===== src/rtl/cdb_arbiter_if.sv =====
// Bundle for the four execution-unit result ports and the common data bus broadcast.
// master = producer/consumer side (units and CDB listeners), slave = the arbiter.
interface cdb_arbiter_if;
  logic [3:0]   src_valid;
  logic [3:0]   src_ready;
  logic [127:0] src_data;
  logic [23:0]  src_tag;
  logic [3:0]   src_branch;
  logic [3:0]   src_branch_taken;
  logic [31:0]  cdb_data;
  logic [5:0]   cdb_tag;
  logic         cdb_valid;
  logic         cdb_branch;
  logic         cdb_branch_taken;

  modport master (
    output src_valid,
    output src_data,
    output src_tag,
    output src_branch,
    output src_branch_taken,
    input  src_ready,
    input  cdb_data,
    input  cdb_tag,
    input  cdb_valid,
    input  cdb_branch,
    input  cdb_branch_taken
  );

  modport slave (
    input  src_valid,
    input  src_data,
    input  src_tag,
    input  src_branch,
    input  src_branch_taken,
    output src_ready,
    output cdb_data,
    output cdb_tag,
    output cdb_valid,
    output cdb_branch,
    output cdb_branch_taken
  );
endinterface


===== src/rtl/cdb_arbiter.sv =====
// CDB arbiter: one holding slot per execution unit, one registered broadcast per cycle.
// Define CDB_ARB_RR_EN for round-robin arbitration; default is fixed div > mult > ldst > int.
module cdb_arbiter (
  input logic         clk,
  input logic         rst,
  input logic         flush,
  cdb_arbiter_if.slave bus
);

  localparam int unsigned NumSrc = 4;
  localparam int unsigned DataW  = 32;
  localparam int unsigned TagW   = 6;

  logic [NumSrc-1:0]            hold_valid_q, hold_valid_d;
  logic [NumSrc-1:0][DataW-1:0] hold_data_q, hold_data_d;
  logic [NumSrc-1:0][TagW-1:0]  hold_tag_q, hold_tag_d;
  logic [NumSrc-1:0]            hold_br_q, hold_br_d;
  logic [NumSrc-1:0]            hold_tk_q, hold_tk_d;

  logic [NumSrc-1:0] grant_raw;
  logic [NumSrc-1:0] grant;
  logic [1:0]        grant_idx;
  logic [NumSrc-1:0] ready;
  logic [NumSrc-1:0] capture;

  logic [DataW-1:0] cdb_data_q, cdb_data_d;
  logic [TagW-1:0]  cdb_tag_q, cdb_tag_d;
  logic             cdb_valid_q, cdb_valid_d;
  logic             cdb_br_q, cdb_br_d;
  logic             cdb_tk_q, cdb_tk_d;

`ifdef CDB_ARB_RR_EN
  logic [1:0] rr_ptr_q;
  logic [1:0] rr_idx;

  // Search starts one past the last winner; k = 4 wraps back to the pointer itself.
  always_comb begin
    grant_raw = '0;
    rr_idx    = '0;
    for (int k = 1; k <= 4; k++) begin
      rr_idx = rr_ptr_q + k[1:0];
      if (grant_raw == '0 && hold_valid_q[rr_idx]) begin
        grant_raw[rr_idx] = 1'b1;
      end
    end
  end

  always_ff @(posedge clk or posedge rst) begin
    if (rst) begin
      rr_ptr_q <= 2'd3;
    end else if (grant != '0) begin
      rr_ptr_q <= grant_idx;
    end
  end
`else
  // Longest-latency unit first.
  always_comb begin
    grant_raw = '0;
    if (hold_valid_q[3]) begin
      grant_raw[3] = 1'b1;
    end else if (hold_valid_q[2]) begin
      grant_raw[2] = 1'b1;
    end else if (hold_valid_q[1]) begin
      grant_raw[1] = 1'b1;
    end else if (hold_valid_q[0]) begin
      grant_raw[0] = 1'b1;
    end
  end
`endif

  // grant_raw is a function of registers only, so src_valid never reaches src_ready.
  assign grant = grant_raw & {NumSrc{~flush}};
  assign ready = {NumSrc{~flush}} & (~hold_valid_q | grant_raw);
  assign bus.src_ready = ready;

  always_comb begin
    grant_idx = '0;
    for (int i = 0; i < NumSrc; i++) begin
      if (grant_raw[i]) begin
        grant_idx = i[1:0];
      end
    end
  end

  always_comb begin
    hold_valid_d = hold_valid_q;
    hold_data_d  = hold_data_q;
    hold_tag_d   = hold_tag_q;
    hold_br_d    = hold_br_q;
    hold_tk_d    = hold_tk_q;
    capture      = '0;
    for (int i = 0; i < NumSrc; i++) begin
      capture[i] = bus.src_valid[i] & ready[i];
      if (flush) begin
        hold_valid_d[i] = 1'b0;
      end else if (capture[i]) begin
        hold_valid_d[i] = 1'b1;
        hold_data_d[i]  = bus.src_data[32*i +: 32];
        hold_tag_d[i]   = bus.src_tag[6*i +: 6];
        hold_br_d[i]    = bus.src_branch[i];
        hold_tk_d[i]    = bus.src_branch_taken[i];
      end else if (grant[i]) begin
        hold_valid_d[i] = 1'b0;
      end
    end
  end

  always_comb begin
    cdb_valid_d = 1'b0;
    cdb_data_d  = '0;
    cdb_tag_d   = '0;
    cdb_br_d    = 1'b0;
    cdb_tk_d    = 1'b0;
    if (grant != '0) begin
      cdb_valid_d = 1'b1;
      cdb_data_d  = hold_data_q[grant_idx];
      cdb_tag_d   = hold_tag_q[grant_idx];
      cdb_br_d    = hold_br_q[grant_idx];
      cdb_tk_d    = hold_tk_q[grant_idx];
    end
  end

  always_ff @(posedge clk or posedge rst) begin
    if (rst) begin
      hold_valid_q <= '0;
      hold_data_q  <= '0;
      hold_tag_q   <= '0;
      hold_br_q    <= '0;
      hold_tk_q    <= '0;
    end else begin
      hold_valid_q <= hold_valid_d;
      hold_data_q  <= hold_data_d;
      hold_tag_q   <= hold_tag_d;
      hold_br_q    <= hold_br_d;
      hold_tk_q    <= hold_tk_d;
    end
  end

  always_ff @(posedge clk or posedge rst) begin
    if (rst) begin
      cdb_valid_q <= 1'b0;
      cdb_data_q  <= '0;
      cdb_tag_q   <= '0;
      cdb_br_q    <= 1'b0;
      cdb_tk_q    <= 1'b0;
    end else begin
      cdb_valid_q <= cdb_valid_d;
      cdb_data_q  <= cdb_data_d;
      cdb_tag_q   <= cdb_tag_d;
      cdb_br_q    <= cdb_br_d;
      cdb_tk_q    <= cdb_tk_d;
    end
  end

  assign bus.cdb_valid        = cdb_valid_q;
  assign bus.cdb_data         = cdb_data_q;
  assign bus.cdb_tag          = cdb_tag_q;
  assign bus.cdb_branch       = cdb_br_q;
  assign bus.cdb_branch_taken = cdb_tk_q;

endmodule


===== src/flat_wrapper.sv =====
// flat-port wrapper written by rule: the top's interface ports become plain ports
module cdb_arbiter_flat 
  (clk, rst, flush, bus_src_valid, bus_src_data, bus_src_tag, bus_src_branch, bus_src_branch_taken, bus_src_ready, bus_cdb_data, bus_cdb_tag, bus_cdb_valid, bus_cdb_branch, bus_cdb_branch_taken);
  cdb_arbiter_if bus_i ();
  input logic clk;
  input logic rst;
  input logic flush;
  input wire logic [$bits(bus_i.src_valid)-1:0] bus_src_valid;
  input wire logic [$bits(bus_i.src_data)-1:0] bus_src_data;
  input wire logic [$bits(bus_i.src_tag)-1:0] bus_src_tag;
  input wire logic [$bits(bus_i.src_branch)-1:0] bus_src_branch;
  input wire logic [$bits(bus_i.src_branch_taken)-1:0] bus_src_branch_taken;
  output wire logic [$bits(bus_i.src_ready)-1:0] bus_src_ready;
  output wire logic [$bits(bus_i.cdb_data)-1:0] bus_cdb_data;
  output wire logic [$bits(bus_i.cdb_tag)-1:0] bus_cdb_tag;
  output wire logic [$bits(bus_i.cdb_valid)-1:0] bus_cdb_valid;
  output wire logic [$bits(bus_i.cdb_branch)-1:0] bus_cdb_branch;
  output wire logic [$bits(bus_i.cdb_branch_taken)-1:0] bus_cdb_branch_taken;
  assign bus_i.src_valid = bus_src_valid;
  assign bus_i.src_data = bus_src_data;
  assign bus_i.src_tag = bus_src_tag;
  assign bus_i.src_branch = bus_src_branch;
  assign bus_i.src_branch_taken = bus_src_branch_taken;
  assign bus_src_ready = bus_i.src_ready;
  assign bus_cdb_data = bus_i.cdb_data;
  assign bus_cdb_tag = bus_i.cdb_tag;
  assign bus_cdb_valid = bus_i.cdb_valid;
  assign bus_cdb_branch = bus_i.cdb_branch;
  assign bus_cdb_branch_taken = bus_i.cdb_branch_taken;
  cdb_arbiter u_core (.clk(clk), .rst(rst), .flush(flush), .bus(bus_i));
endmodule

===== config.mk =====
export PLATFORM = ihp-sg13g2
export DESIGN_NAME = cdb_arbiter_flat
export DESIGN_NICKNAME = d
export VERILOG_FILES = /design/src/rtl/cdb_arbiter_if.sv /design/src/rtl/cdb_arbiter.sv /design/src/flat_wrapper.sv
export SDC_FILE = /design/constraint.sdc
export NUM_CORES = 1
export LEC_CHECK = 0
export BUFFER_PORTS_ARGS = -buffer_cell sg13g2_buf_2
export CAP_MARGIN = 20
export CELL_PAD_IN_SITES_DETAIL_PLACEMENT = 1
export CELL_PAD_IN_SITES_GLOBAL_PLACEMENT = 1
export CORE_ASPECT_RATIO = 0.6
export CORE_MARGIN = 35
export CORE_UTILIZATION = 40
export DETAILED_ROUTE_END_ITERATION = 10
export PLACE_DENSITY = 0.79
export RECOVER_POWER = 100
export SKIP_CTS_REPAIR_TIMING = 1
export SYNTH_ARGS = -nofsm -noshare
export SYNTH_HDL_FRONTEND = slang
export SYNTH_SLANG_ARGS = --single-unit

===== constraint.sdc =====
create_clock -name clk -period 13.6 [get_ports clk]
set_input_delay 2.72 -clock clk [delete_from_list [all_inputs] [get_ports clk]]
set_output_delay 2.72 -clock clk [all_outputs]
set_load 0.02 [all_outputs]

==> summary.txt, run 1 <==
Outcome
  • Status: finished clean

Detailed routing
  • Routed length on Metal3: 18.51 mm
  • Metal2 WL: 19.29 mm
  • Total Wirelength: 37.87 mm
  • Drc violations: 0
  • Routed Antenna Nets: 0
  • DRT Pass-1 Iters: 4
  • Drt wl/cell: 40.98 um
  • Iteration-0 DRC Markers: 206
  • Metal4 WL post-DR: 71 um
  • Vias per Instance: 6.148
  • Vias: 5,681

Placement
  • Setup WS pre-CTS: 7.783 ns
  • IO buf count: 211
  • Placed wire-length estimate: 31.06 mm
  • Placed Instances: 890
  • Placer Congestion: 0.5705

Worst setup path
  • Setup crit start: flush
  • Startpoint Class: primary input
  • Critical Path RT: 10.88 ns
  • Endpoint type of the worst setup path: primary output
  • Worst setup path class: in2out
  • CP Max Fanout: 8
  • Reg2Reg Launch Point: u_core.hold_valid_q[1]$_DFFE_PP0P_
  • CP arrival: 3.16 ns

Power
  • Comb pwr share: 0.096
  • P per Cell Area: 83.87 nW/um^2
  • Sw Ratio: 0.1688
  • Seq pwr share: 0.591
  • VDD IR-drop max: 0.0007228 V
  • Sw Pwr: 0.2720 mW
  • Internal power: 1.338 mW
  • Clock share of power: 0.313
  • Pleak: 1307 nW

Timing
  • Setup Viol. Count Final: 0
  • Setup_tns: 0 ns
  • Relative slew slack: 0.7770
  • Min Tclk post-route: 5.877 ns
  • Fin. max-slew vios: 0
  • Fmax: 0.1702 GHz
  • RSZ-0062 raised after global routing: no
  • Final worst slack: 7.723 ns
  • Final period utilization: 0.4321
  • Pin slew with the least headroom to its limit: 0.5590 ns
  • Max-fanout violation count: 0
  • Fin Clk Skew: 0.006229 ns
  • Hold_ws: 0.3020 ns
  • Hold violation total from the final report: 0

Logic synthesis
  • Ys Warns: 1
  • Flops & latches, synth: 205
  • Largest family of logic cells by synthesized area: multiplexers
  • Count of cell types in the netlist: 21
  • Simple-Gate Fraction of Synth Area: 0.09380
  • Post-synthesis sequential area ratio: 0.6293
  • Mapped Cells: 636
  • Syn nets: 803
  • Compound-Gate Fraction of Synth Area: 0.007163
  • Post-Syn Area: 15,960 um^2
  • Mux contribution to synthesized area: 0.2274
  • Syn avg cell area: 25.09 um^2
  • XOR/XNOR Fraction of Synth Area: 0

Min path
  • Critical hold path startpoint: u_core.hold_data_q[115]$_DFFE_PP0P_
  • Hold WC Path Type: reg2reg

Global route
  • Initial antenna violation count: 0
  • Vias in the first global route: 6,663
  • Routing usage on Metal2: 0.1454
  • Largest net degree at the start of global routing: 9
  • All-Layer GR Usage: 0.06544
  • Metal4 Track Usage GR: 0
  • Metal3 Use GR: 0.1185
  • Gr ovfl total: 0
  • First-pass GRT wire length: 54.89 mm
  • GR peak layer: Metal2

Flow run
  • Max-cap violations: 0

Die
  • Die width: 327.9 um
  • Core Area: 38,970 um^2
  • Site row count: 40
  • Starting Density: 0.4095
  • Die Y-Extent: 224.7 um
  • Io pins: 212
  • DIE AREA: 73,670 um^2
  • Tap Cells: 0

CTS
  • Clk pin slew, worst setup/hold paths: 0.03 ns
  • Clock insertion delay at the later pin of the skew report: 0.30 ns
  • Clock net sink count: 205
  • Root Buffer: buf_8
  • CTS Buf Count: 31
  • Clock Path Buffers: 3
  • CTS tree: built
  • Max H-tree Level: 2

Cells and area
  • Ant diodes: 0
  • Non-Filler Instances: 924
  • Fraction of layout instances using a drive strength above 1: 0.2154
  • Layout Utilization: 0.4928
  • Area grow syn2layout: 20.36%
  • Nets: 1,090
## area by class of cell
class                      count  area [um^2]
sequential                   205        10040
multi-input combinational    378         5235
fill                        2354        19770
inverter                       5        29.03
timing repair buffer         302         2489
clock buffer                  34         1412
## through the flow
stage | area [um^2] | power [mW]
6_report | 19210 | 1.611
4_1_cts | 19300 | 1.620
3_3_place_gp | 17890 | 1.111
2_1_floorplan | 15960 | 1.067
5_1_grt | 19210 | 1.656
3_5_place_dp | 17890 | 1.117
## state kept, by name, indices dropped and copies added (netlist names)
signal,cells
u_core.hold_valid_q,4
u_core.hold_br_q,4
u_core.hold_tag_q,24
u_core.bus.cdb_valid,1
u_core.bus.cdb_data,32
u_core.bus.cdb_branch_taken,1
u_core.hold_tk_q,4
u_core.bus.cdb_branch,1
u_core.hold_data_q,128
u_core.bus.cdb_tag,6
## critical path: stages
cell and delay (ns):
buf_1 0.12, inv_1 0.10, and2_1 0.10, buf_1 0.13
## cells in the final DEF (no fill, tap or decap)
cell type    n
dfrbpq_1   205
mux2_1     200
buf_2      164
buf_1      138
nor2_1      42
nor3_1      40
nor2b_1     37
nor4_1      36
buf_16      28
o21ai_1      6
a21oi_1      6
nand2b_1     6
buf_8        6
inv_1        4
nand3_1      1
nand2_1      1
or3_1        1
and2_1       1
or2_1        1
inv_2        1
## final timing paths
check                                                      end  slack, ns  cells after the start
min                          u_core.bus.cdb_data[19]$_DFF_PP0_       0.30                      2
min in group asynchronous  u_core.hold_data_q[120]$_DFFE_PP0P_       2.67                      2
max reg2reg                 u_core.hold_data_q[16]$_DFFE_PP0P_      11.43                      6
max                                           bus_src_ready[1]       7.72                      4
max in group asynchronous    u_core.hold_data_q[4]$_DFFE_PP0P_       9.27                      9
min reg2reg                  u_core.bus.cdb_data[19]$_DFF_PP0_       0.30                      2
## cell usage after synthesis
| cell | n | area [um^2] |
|---|---|---|
| dfrbpq_1 | 205 | 10040 |
| nor2_1 | 42 | 304.8 |
| or2_1 | 1 | 9.072 |
| buf_2 | 10 | 90.72 |
| mux2_1 | 200 | 3629 |
| nand3_1 | 1 | 9.072 |
| nor4_1 | 36 | 391.9 |
| nand2_1 | 1 | 7.258 |
| or3_1 | 1 | 12.70 |
| buf_8 | 14 | 330.2 |
| buf_1 | 17 | 123.4 |
| o21ai_1 | 6 | 54.43 |
| nor2b_1 | 37 | 335.7 |
| nor3_1 | 40 | 362.9 |
| inv_1 | 4 | 21.77 |
| inv_2 | 1 | 7.258 |
| a21oi_2 | 1 | 14.52 |
| a21oi_1 | 5 | 45.36 |
| and2_1 | 1 | 9.072 |
| buf_4 | 7 | 101.6 |
| nand2b_1 | 6 | 54.43 |
## power groups by stage
| stage | logic, mW | registers (mW) | clock network, mW |
|---|---|---|---|
| floorplan | 0.103 | 0.964 | 0 |
| global placement | 0.154 | 0.956 | 0 |
| detailed placement | 0.158 | 0.959 | 0 |
| CTS | 0.159 | 0.953 | 0.508 |
| global route | 0.169 | 0.959 | 0.528 |
| finish | 0.154 | 0.952 | 0.505 |
## cells by family after synthesis
kind of cell	Yosys count
flops	205
mux	200
simple gates	166
buf+inv	53
compound gates	12
## metal layers
layer,up-vias,part of all wire
Metal4,0,0.0019
Metal5,-,0
Metal1,2985,-
Metal2,2684,0.51
Metal3,12,0.49
Power figures use the tool's default switching activity.
==> run 2, diff against run 1 <==
--- a/config.mk
+++ b/config.mk
@@ -5,6 +5,7 @@
 export SDC_FILE = /design/constraint.sdc
 export NUM_CORES = 1
 export LEC_CHECK = 0
+export ABC_AREA = 1
 export BUFFER_PORTS_ARGS = -buffer_cell sg13g2_buf_2
 export CAP_MARGIN = 20
 export CELL_PAD_IN_SITES_DETAIL_PLACEMENT = 1
@@ -13,7 +14,7 @@
 export CORE_MARGIN = 35
 export CORE_UTILIZATION = 40
 export DETAILED_ROUTE_END_ITERATION = 10
-export PLACE_DENSITY = 0.79
+export PLACE_DENSITY = 0.83
 export RECOVER_POWER = 100
 export SKIP_CTS_REPAIR_TIMING = 1
 export SYNTH_ARGS = -nofsm -noshare
==> constraint.sdc (replaced) <==
create_clock -name clk -period 5.59 [get_ports clk]
set_input_delay 1.118 -clock clk [delete_from_list [all_inputs] [get_ports clk]]
set_output_delay 1.118 -clock clk [all_outputs]
set_load 0.02 [all_outputs]
==> run 2 against run 1 <==
Compared with the run above: flip-flop and latch count is the same; routed wire length grew 22%; synthesized area rose by 5.2%; non-clock buffer count is 50 higher; global-route usage is 1.2 points higher; hold slack lost 0.016 ns; power grew 140%; critical path type unchanged; critical endpoint is now bus_src_ready[3].
==> summary.txt, run 2 <==
CTS
  • CTS tree: built
  • Root Buffer: buf_8
  • Clock net sink count: 205
  • Max H-tree Level: 2
  • Clock insertion delay at the later pin of the skew report: 0.30 ns
  • Clock Path Buffers: 3
  • CTS Buf Count: 31
  • Clk pin slew, worst setup/hold paths: 0.03 ns

Worst setup path
  • Reg2reg setup slack: 3.52 ns
  • Worst setup path class: in2out
  • Crit path cell chain: buf_1 > inv_1 > buf_1 > buf_1
  • Delay-heaviest family, CP: buffers and inverters
  • Crit-path slowest cell: buf_1
  • CP dominant cell by count: buf_1
  • Max incr delay on CP: 0.27 ns
  • Startpoint Class: primary input
  • Endpoint type of the worst setup path: primary output
  • Critical Path RT: 4.47 ns
  • CP arrival: 1.89 ns
  • CP Max Fanout: 8
  • Number of buffer and inverter stages on the critical path: 4

Cells and area
  • Ant diodes: 0
  • Fraction of layout instances using a drive strength above 1: 0.1495
  • Area grow syn2layout: 20.63%
  • Most frequent cells in the layout: 205 x nand2_1, 205 x dfrbpq_1, 190 x buf_1
  • Filler cells: 2,795
  • Nets: 1,504
  • Layout Utilization: 0.4948
  • Register with the most flip-flops: u_core.hold_data_q
  • Max reg flops: 128

Placement
  • Placed wire-length estimate: 38.57 mm
  • IO buf count: 211
  • Placer Congestion: 0.5651

Timing
  • Setup_tns: 0 ns
  • Fin Clk Skew: 0.004068 ns
  • Hold_ws: 0.2863 ns
  • RSZ-0062 raised after global routing: no
  • Fin. max-slew vios: 0
  • Pin slew with the least headroom to its limit: 0.3297 ns
  • Relative slew slack: 0.8685
  • Setup Viol. Count Final: 0
  • Final period utilization: 0.5388
  • Min Tclk post-route: 3.012 ns
  • Hold violation total from the final report: 0
  • Fmax: 0.3320 GHz
  • Max-fanout violation count: 0

Detailed routing
  • Vias per Instance: 5.948
  • DRT Pass-1 Iters: 4
  • Metal2 WL: 23.73 mm
  • Total Wirelength: 46.36 mm
  • Routed Antenna Nets: 0
  • Routed length on Metal3: 22.32 mm
  • Iteration-0 DRC Markers: 303
  • Vias: 7,958
  • Drt wl/cell: 34.65 um
  • Drc violations: 0
  • Metal4 WL post-DR: 307 um

Die
  • Die width: 334.4 um
  • Die Y-Extent: 228.7 um
  • Tap Cells: 0
  • DIE AREA: 76,470 um^2
  • Starting Density: 0.4102
  • Core Area: 40,910 um^2
  • Io pins: 212
  • Site row count: 41

Logic synthesis
  • Flops & latches, synth: 205
  • Top-count cell post-synth: dfrbpq_1
  • Ranking of synthesized cells by area: dfrbpq_1 60%, a21oi_1 8.9%, nand2_1 8.8%
  • Yosys top cell area share: 0.5984
  • Count of cell types in the netlist: 16
  • Ys Warns: 1
  • Main synth FF type: dfrbpq_1
  • Commonest cells post-synth: 205 x dfrbpq_1, 204 x nand2_1, 165 x a21oi_1
  • Syn nets: 1,204
  • Mapped Cells: 1,037
  • Post-Syn Area: 16,780 um^2
  • Syn avg cell area: 16.18 um^2
  • Synth area leader: dfrbpq_1
  • Post-synthesis sequential area ratio: 0.5984

Power
  • Comb pwr share: 0.094
  • VDD IR-drop max: 0.004610 V
  • Internal power: 3.132 mW
  • Sw Ratio: 0.1873
  • Total power: 3.856 mW
  • Clock share of power: 0.320
  • Sw Pwr: 0.7224 mW
  • Seq pwr share: 0.586
  • P per Cell Area: 190.5 nW/um^2
  • Pleak: 1291 nW

Flow run
  • Max-cap violations: 0

Global route
  • Largest net degree at the start of global routing: 9
  • Routing usage on Metal2: 0.1764
  • Metal4 Track Usage GR: 0.0001111
  • All-Layer GR Usage: 0.07707
  • Gr ovfl total: 0
  • Vias in the first global route: 8,738
  • GR peak layer: Metal2
  • First-pass GRT wire length: 67.62 mm
  • Metal3 Use GR: 0.1357
  • Initial antenna violation count: 0

Outcome
  • Status: finished clean

Min path
  • Hold WC Path Type: reg2reg
-- run 2: power groups by stage --
stage / Combinational [mW] / Clock, mW / Sequential (mW)
global placement: 0.355 / 0 / 2.27
finish: 0.361 / 1.23 / 2.26
detailed placement: 0.370 / 0 / 2.28
CTS: 0.372 / 1.24 / 2.26
global route: 0.409 / 1.29 / 2.27
floorplan: 0.201 / 0 / 2.30
-- run 2: worst register-to-register path: stages, from the launching register on --
cell      delay (ns)
dfrbpq_1        0.18
buf_1           0.23
inv_1           0.08
nand2_1         0.14
buf_1           0.23
buf_1           0.22
buf_1           0.21
buf_1           0.21
buf_1           0.19
o21ai_1         0.12
a21oi_1         0.10
-- run 2: layout make-up --
class / instances / area (um^2) / area share
timing repair buffer: 352 / 2849 / 0.1407
sequential: 205 / 10040 / 0.4961
inverter: 129 / 704.0 / 0.03478
multi-input combinational: 618 / 5236 / 0.2587
clock buffer: 34 / 1412 / 0.06973
-- run 2: layer usage --
metal | vias to the layer above | part of all wire
Metal3 | 81 | 0.48
Metal4 | 0 | 0.0066
Metal1 | 4150 | -
Metal2 | 3727 | 0.51
Metal5 | - | 0
-- run 2: final timing paths --
kind,from,endpoint,cells past startpoint
max in group asynchronous,rst,u_core.hold_data_q[53]$_DFFE_PP0P_,8
worst max-delay path,flush,bus_src_ready[3],4
worst max register to register,u_core.hold_valid_q[3]$_DFFE_PP0P_,u_core.bus.cdb_data[4]$_DFF_PP0_,10
min in group asynchronous,rst,u_core.hold_data_q[47]$_DFFE_PP0P_,2
worst min register to register,u_core.hold_data_q[31]$_DFFE_PP0P_,u_core.hold_data_q[31]$_DFFE_PP0P_,2
worst min-delay path,u_core.hold_data_q[31]$_DFFE_PP0P_,u_core.hold_data_q[31]$_DFFE_PP0P_,2
-- run 2: logic make-up after synthesis --
| logic type | Yosys count | synth area share |
|---|---|---|
| simple gates | 331 | 0.1571 |
| compound gates | 287 | 0.1555 |
| buf+inv | 214 | 0.08898 |
| flops | 205 | 0.5984 |
-- run 2: stage by stage --
stage / instances / instance area (um^2) / setup WS (ns)
after floorplan: 1037 / 16780 / 0.7901
after global routing: 1338 / 20240 / 2.497
after CTS: 1338 / 20340 / 2.644
after detailed placement: 1304 / 18930 / 2.645
final: 1338 / 20240 / 2.578
after global placement: 1304 / 18930 / 2.662
==> run 3, diff against run 2 <==
--- a/config.mk
+++ b/config.mk
@@ -12,9 +12,9 @@
 export CELL_PAD_IN_SITES_GLOBAL_PLACEMENT = 1
 export CORE_ASPECT_RATIO = 0.6
 export CORE_MARGIN = 35
-export CORE_UTILIZATION = 40
+export CORE_UTILIZATION = 39
 export DETAILED_ROUTE_END_ITERATION = 10
-export PLACE_DENSITY = 0.83
+export PLACE_DENSITY = 0.84
 export RECOVER_POWER = 100
 export SKIP_CTS_REPAIR_TIMING = 1
 export SYNTH_ARGS = -nofsm -noshare
==> constraint.sdc (replaced) <==
create_clock -name clk -period 2.45 [get_ports clk]
set_input_delay 0.49 -clock clk [delete_from_list [all_inputs] [get_ports clk]]
set_output_delay 0.49 -clock clk [all_outputs]
set_load 0.02 [all_outputs]
==> run 3 against run 2 <==
Compared with the run above: flip-flop and latch count stayed put; final cell count is 0.52% higher; critical endpoint is now bus_src_ready[1]; clock power is 130% higher; combinational power is 130% higher; non-clock buffer count is 7 higher; setup slack worse by 2.1 ns.
==> summary.txt, run 3 (synthesized netlist as in run 2, its figures left out) <==
Timing
  • Fin Clk Skew: 0.009597 ns
  • Setup_tns: 0 ns
  • Pin slew with the least headroom to its limit: 0.4920 ns
  • Max-fanout violation count: 0
  • Fmax: 0.4992 GHz
  • RSZ-0062 raised after global routing: no
  • Setup Viol. Count Final: 0
  • Fin. max-slew vios: 0
  • Hold violation total from the final report: 0
  • Final period utilization: 0.8177
  • Final worst slack: 0.4467 ns
  • Min Tclk post-route: 2.003 ns
  • Relative slew slack: 0.8038

Outcome
  • Status: finished clean

Detailed routing
  • Metal2 WL: 24.84 mm
  • Drc violations: 0
  • Routed Antenna Nets: 0
  • Metal4 WL post-DR: 318 um
  • Vias per Instance: 5.853
  • Routed length on Metal3: 21.81 mm
  • Iteration-0 DRC Markers: 326
  • Drt wl/cell: 34.92 um
  • DRT Pass-1 Iters: 4
  • Total Wirelength: 46.97 mm
  • Vias: 7,872

Global route
  • Vias in the first global route: 8,668
  • First-pass GRT wire length: 68.08 mm
  • All-Layer GR Usage: 0.07604
  • Gr ovfl total: 0
  • Largest net degree at the start of global routing: 9
  • Initial antenna violation count: 0

Die
  • Site row count: 41
  • Die Y-Extent: 230.7 um
  • Tap Cells: 0
  • Die width: 337.8 um
  • Io pins: 212
  • DIE AREA: 77,920 um^2
  • Core Area: 41,440 um^2
  • Starting Density: 0.4050

Power
  • VDD IR-drop max: 0.007169 V
  • Total power: 8.793 mW
  • P per Cell Area: 433.1 nW/um^2
  • Pleak: 1314 nW

CTS
  • Root Buffer: buf_8
  • Clock Path Buffers: 3
  • CTS Buf Count: 31
  • Clk pin slew, worst setup/hold paths: 0.03 ns
  • Clock net sink count: 205
  • Max H-tree Level: 2
  • Clock insertion delay at the later pin of the skew report: 0.30 ns
  • CTS tree: built

Worst setup path
  • Crit path cell chain: nor2_1 > buf_1 > inv_2 > a21oi_2 > buf_2
  • Endpoint type of the worst setup path: primary output
  • Worst setup path class: reg2out
  • Critical Path RT: 1.96 ns
  • CP Max Fanout: 8
  • Crit-path slowest cell: buf_1
  • Max incr delay on CP: 0.29 ns
  • Number of buffer and inverter stages on the critical path: 3
  • Startpoint Class: register
  • CP arrival: 1.51 ns
  • Delay-heaviest family, CP: buffers and inverters

Cells and area
  • Finished Cell Area: 20,300 um^2
  • Fraction of layout instances using a drive strength above 1: 0.1517
  • Most frequent cells in the layout: 206 x nand2_1, 205 x dfrbpq_1, 192 x buf_1
  • Area grow syn2layout: 20.98%
  • Commonest non-fill, non-tap cell in the layout: nand2_1
  • Layout Utilization: 0.4900
  • Max reg flops: 128
  • Nets: 1,511
  • Ant diodes: 0
  • Register with the most flip-flops: u_core.hold_data_q

Placement
  • Dpl cell area: 19,000 um^2
  • Placed wire-length estimate: 38.62 mm
  • IO buf count: 211
  • Setup WS pre-CTS: 0.6896 ns
  • Placer Congestion: 0.5722

Min path
  • Hold WC Path Type: reg2reg

Flow run
  • Max-cap violations: 0
==> run 3: final cells by class <==
type,count,area (um^2)
clock buffers,34,1412
fillers,2840,21130
inverters,129,704.0
multi-input cells,618,5235
flip-flops and latches,205,10040
repair buffers,359,2908
==> run 3: worst paths after layout <==
path	start	end	slack [ns]	depth (start not counted)
max	u_core.hold_valid_q[3]$_DFFE_PP0P_	bus_src_ready[1]	0.45	5
min	u_core.hold_tag_q[11]$_DFFE_PP0P_	u_core.hold_tag_q[11]$_DFFE_PP0P_	0.28	2
max reg2reg	u_core.hold_valid_q[3]$_DFFE_PP0P_	u_core.bus.cdb_data[22]$_DFF_PP0_	0.48	7
min reg2reg	u_core.hold_tag_q[11]$_DFFE_PP0P_	u_core.hold_tag_q[11]$_DFFE_PP0P_	0.28	2
max in group asynchronous	rst	u_core.hold_data_q[35]$_DFFE_PP0P_	1.03	5
min in group asynchronous	rst	u_core.hold_data_q[23]$_DFFE_PP0P_	0.85	3
==> run 3: per-layer routing <==
layer	up-vias	part of all wire	global-route usage
Metal1	4151	-	-
Metal2	3656	0.53	0.1782
Metal3	65	0.46	0.1299
Metal4	0	0.0068	0
Metal5	-	0	0
==> run 3: per-stage QoR <==
stage,hold slack (ns),cells
3_3_place_gp,0.2762,1311
4_1_cts,0.2878,1345
5_1_grt,0.2989,1345
3_5_place_dp,0.2791,1311
2_1_floorplan,0.2652,1037
6_report,0.2838,1345
==> run 3: report_power, final <==
part / total (mW) / internal [mW] / switching (mW)
Sequential: 5.16 / 5.03 / 0.134
Combinational: 0.825 / 0.292 / 0.533
Clock: 2.80 / 1.83 / 0.974
Total: 8.79 / 7.15 / 1.64
==> run 3: worst register-to-register path: cells and delay by family, from the launching register on <==
family / cells / stage delay (ns)
buffers and inverters: 3 / 0.76
AND/OR/NAND/NOR: 2 / 0.39
AO/OA/AOI/OAI: 2 / 0.50
flip-flops: 1 / 0.21
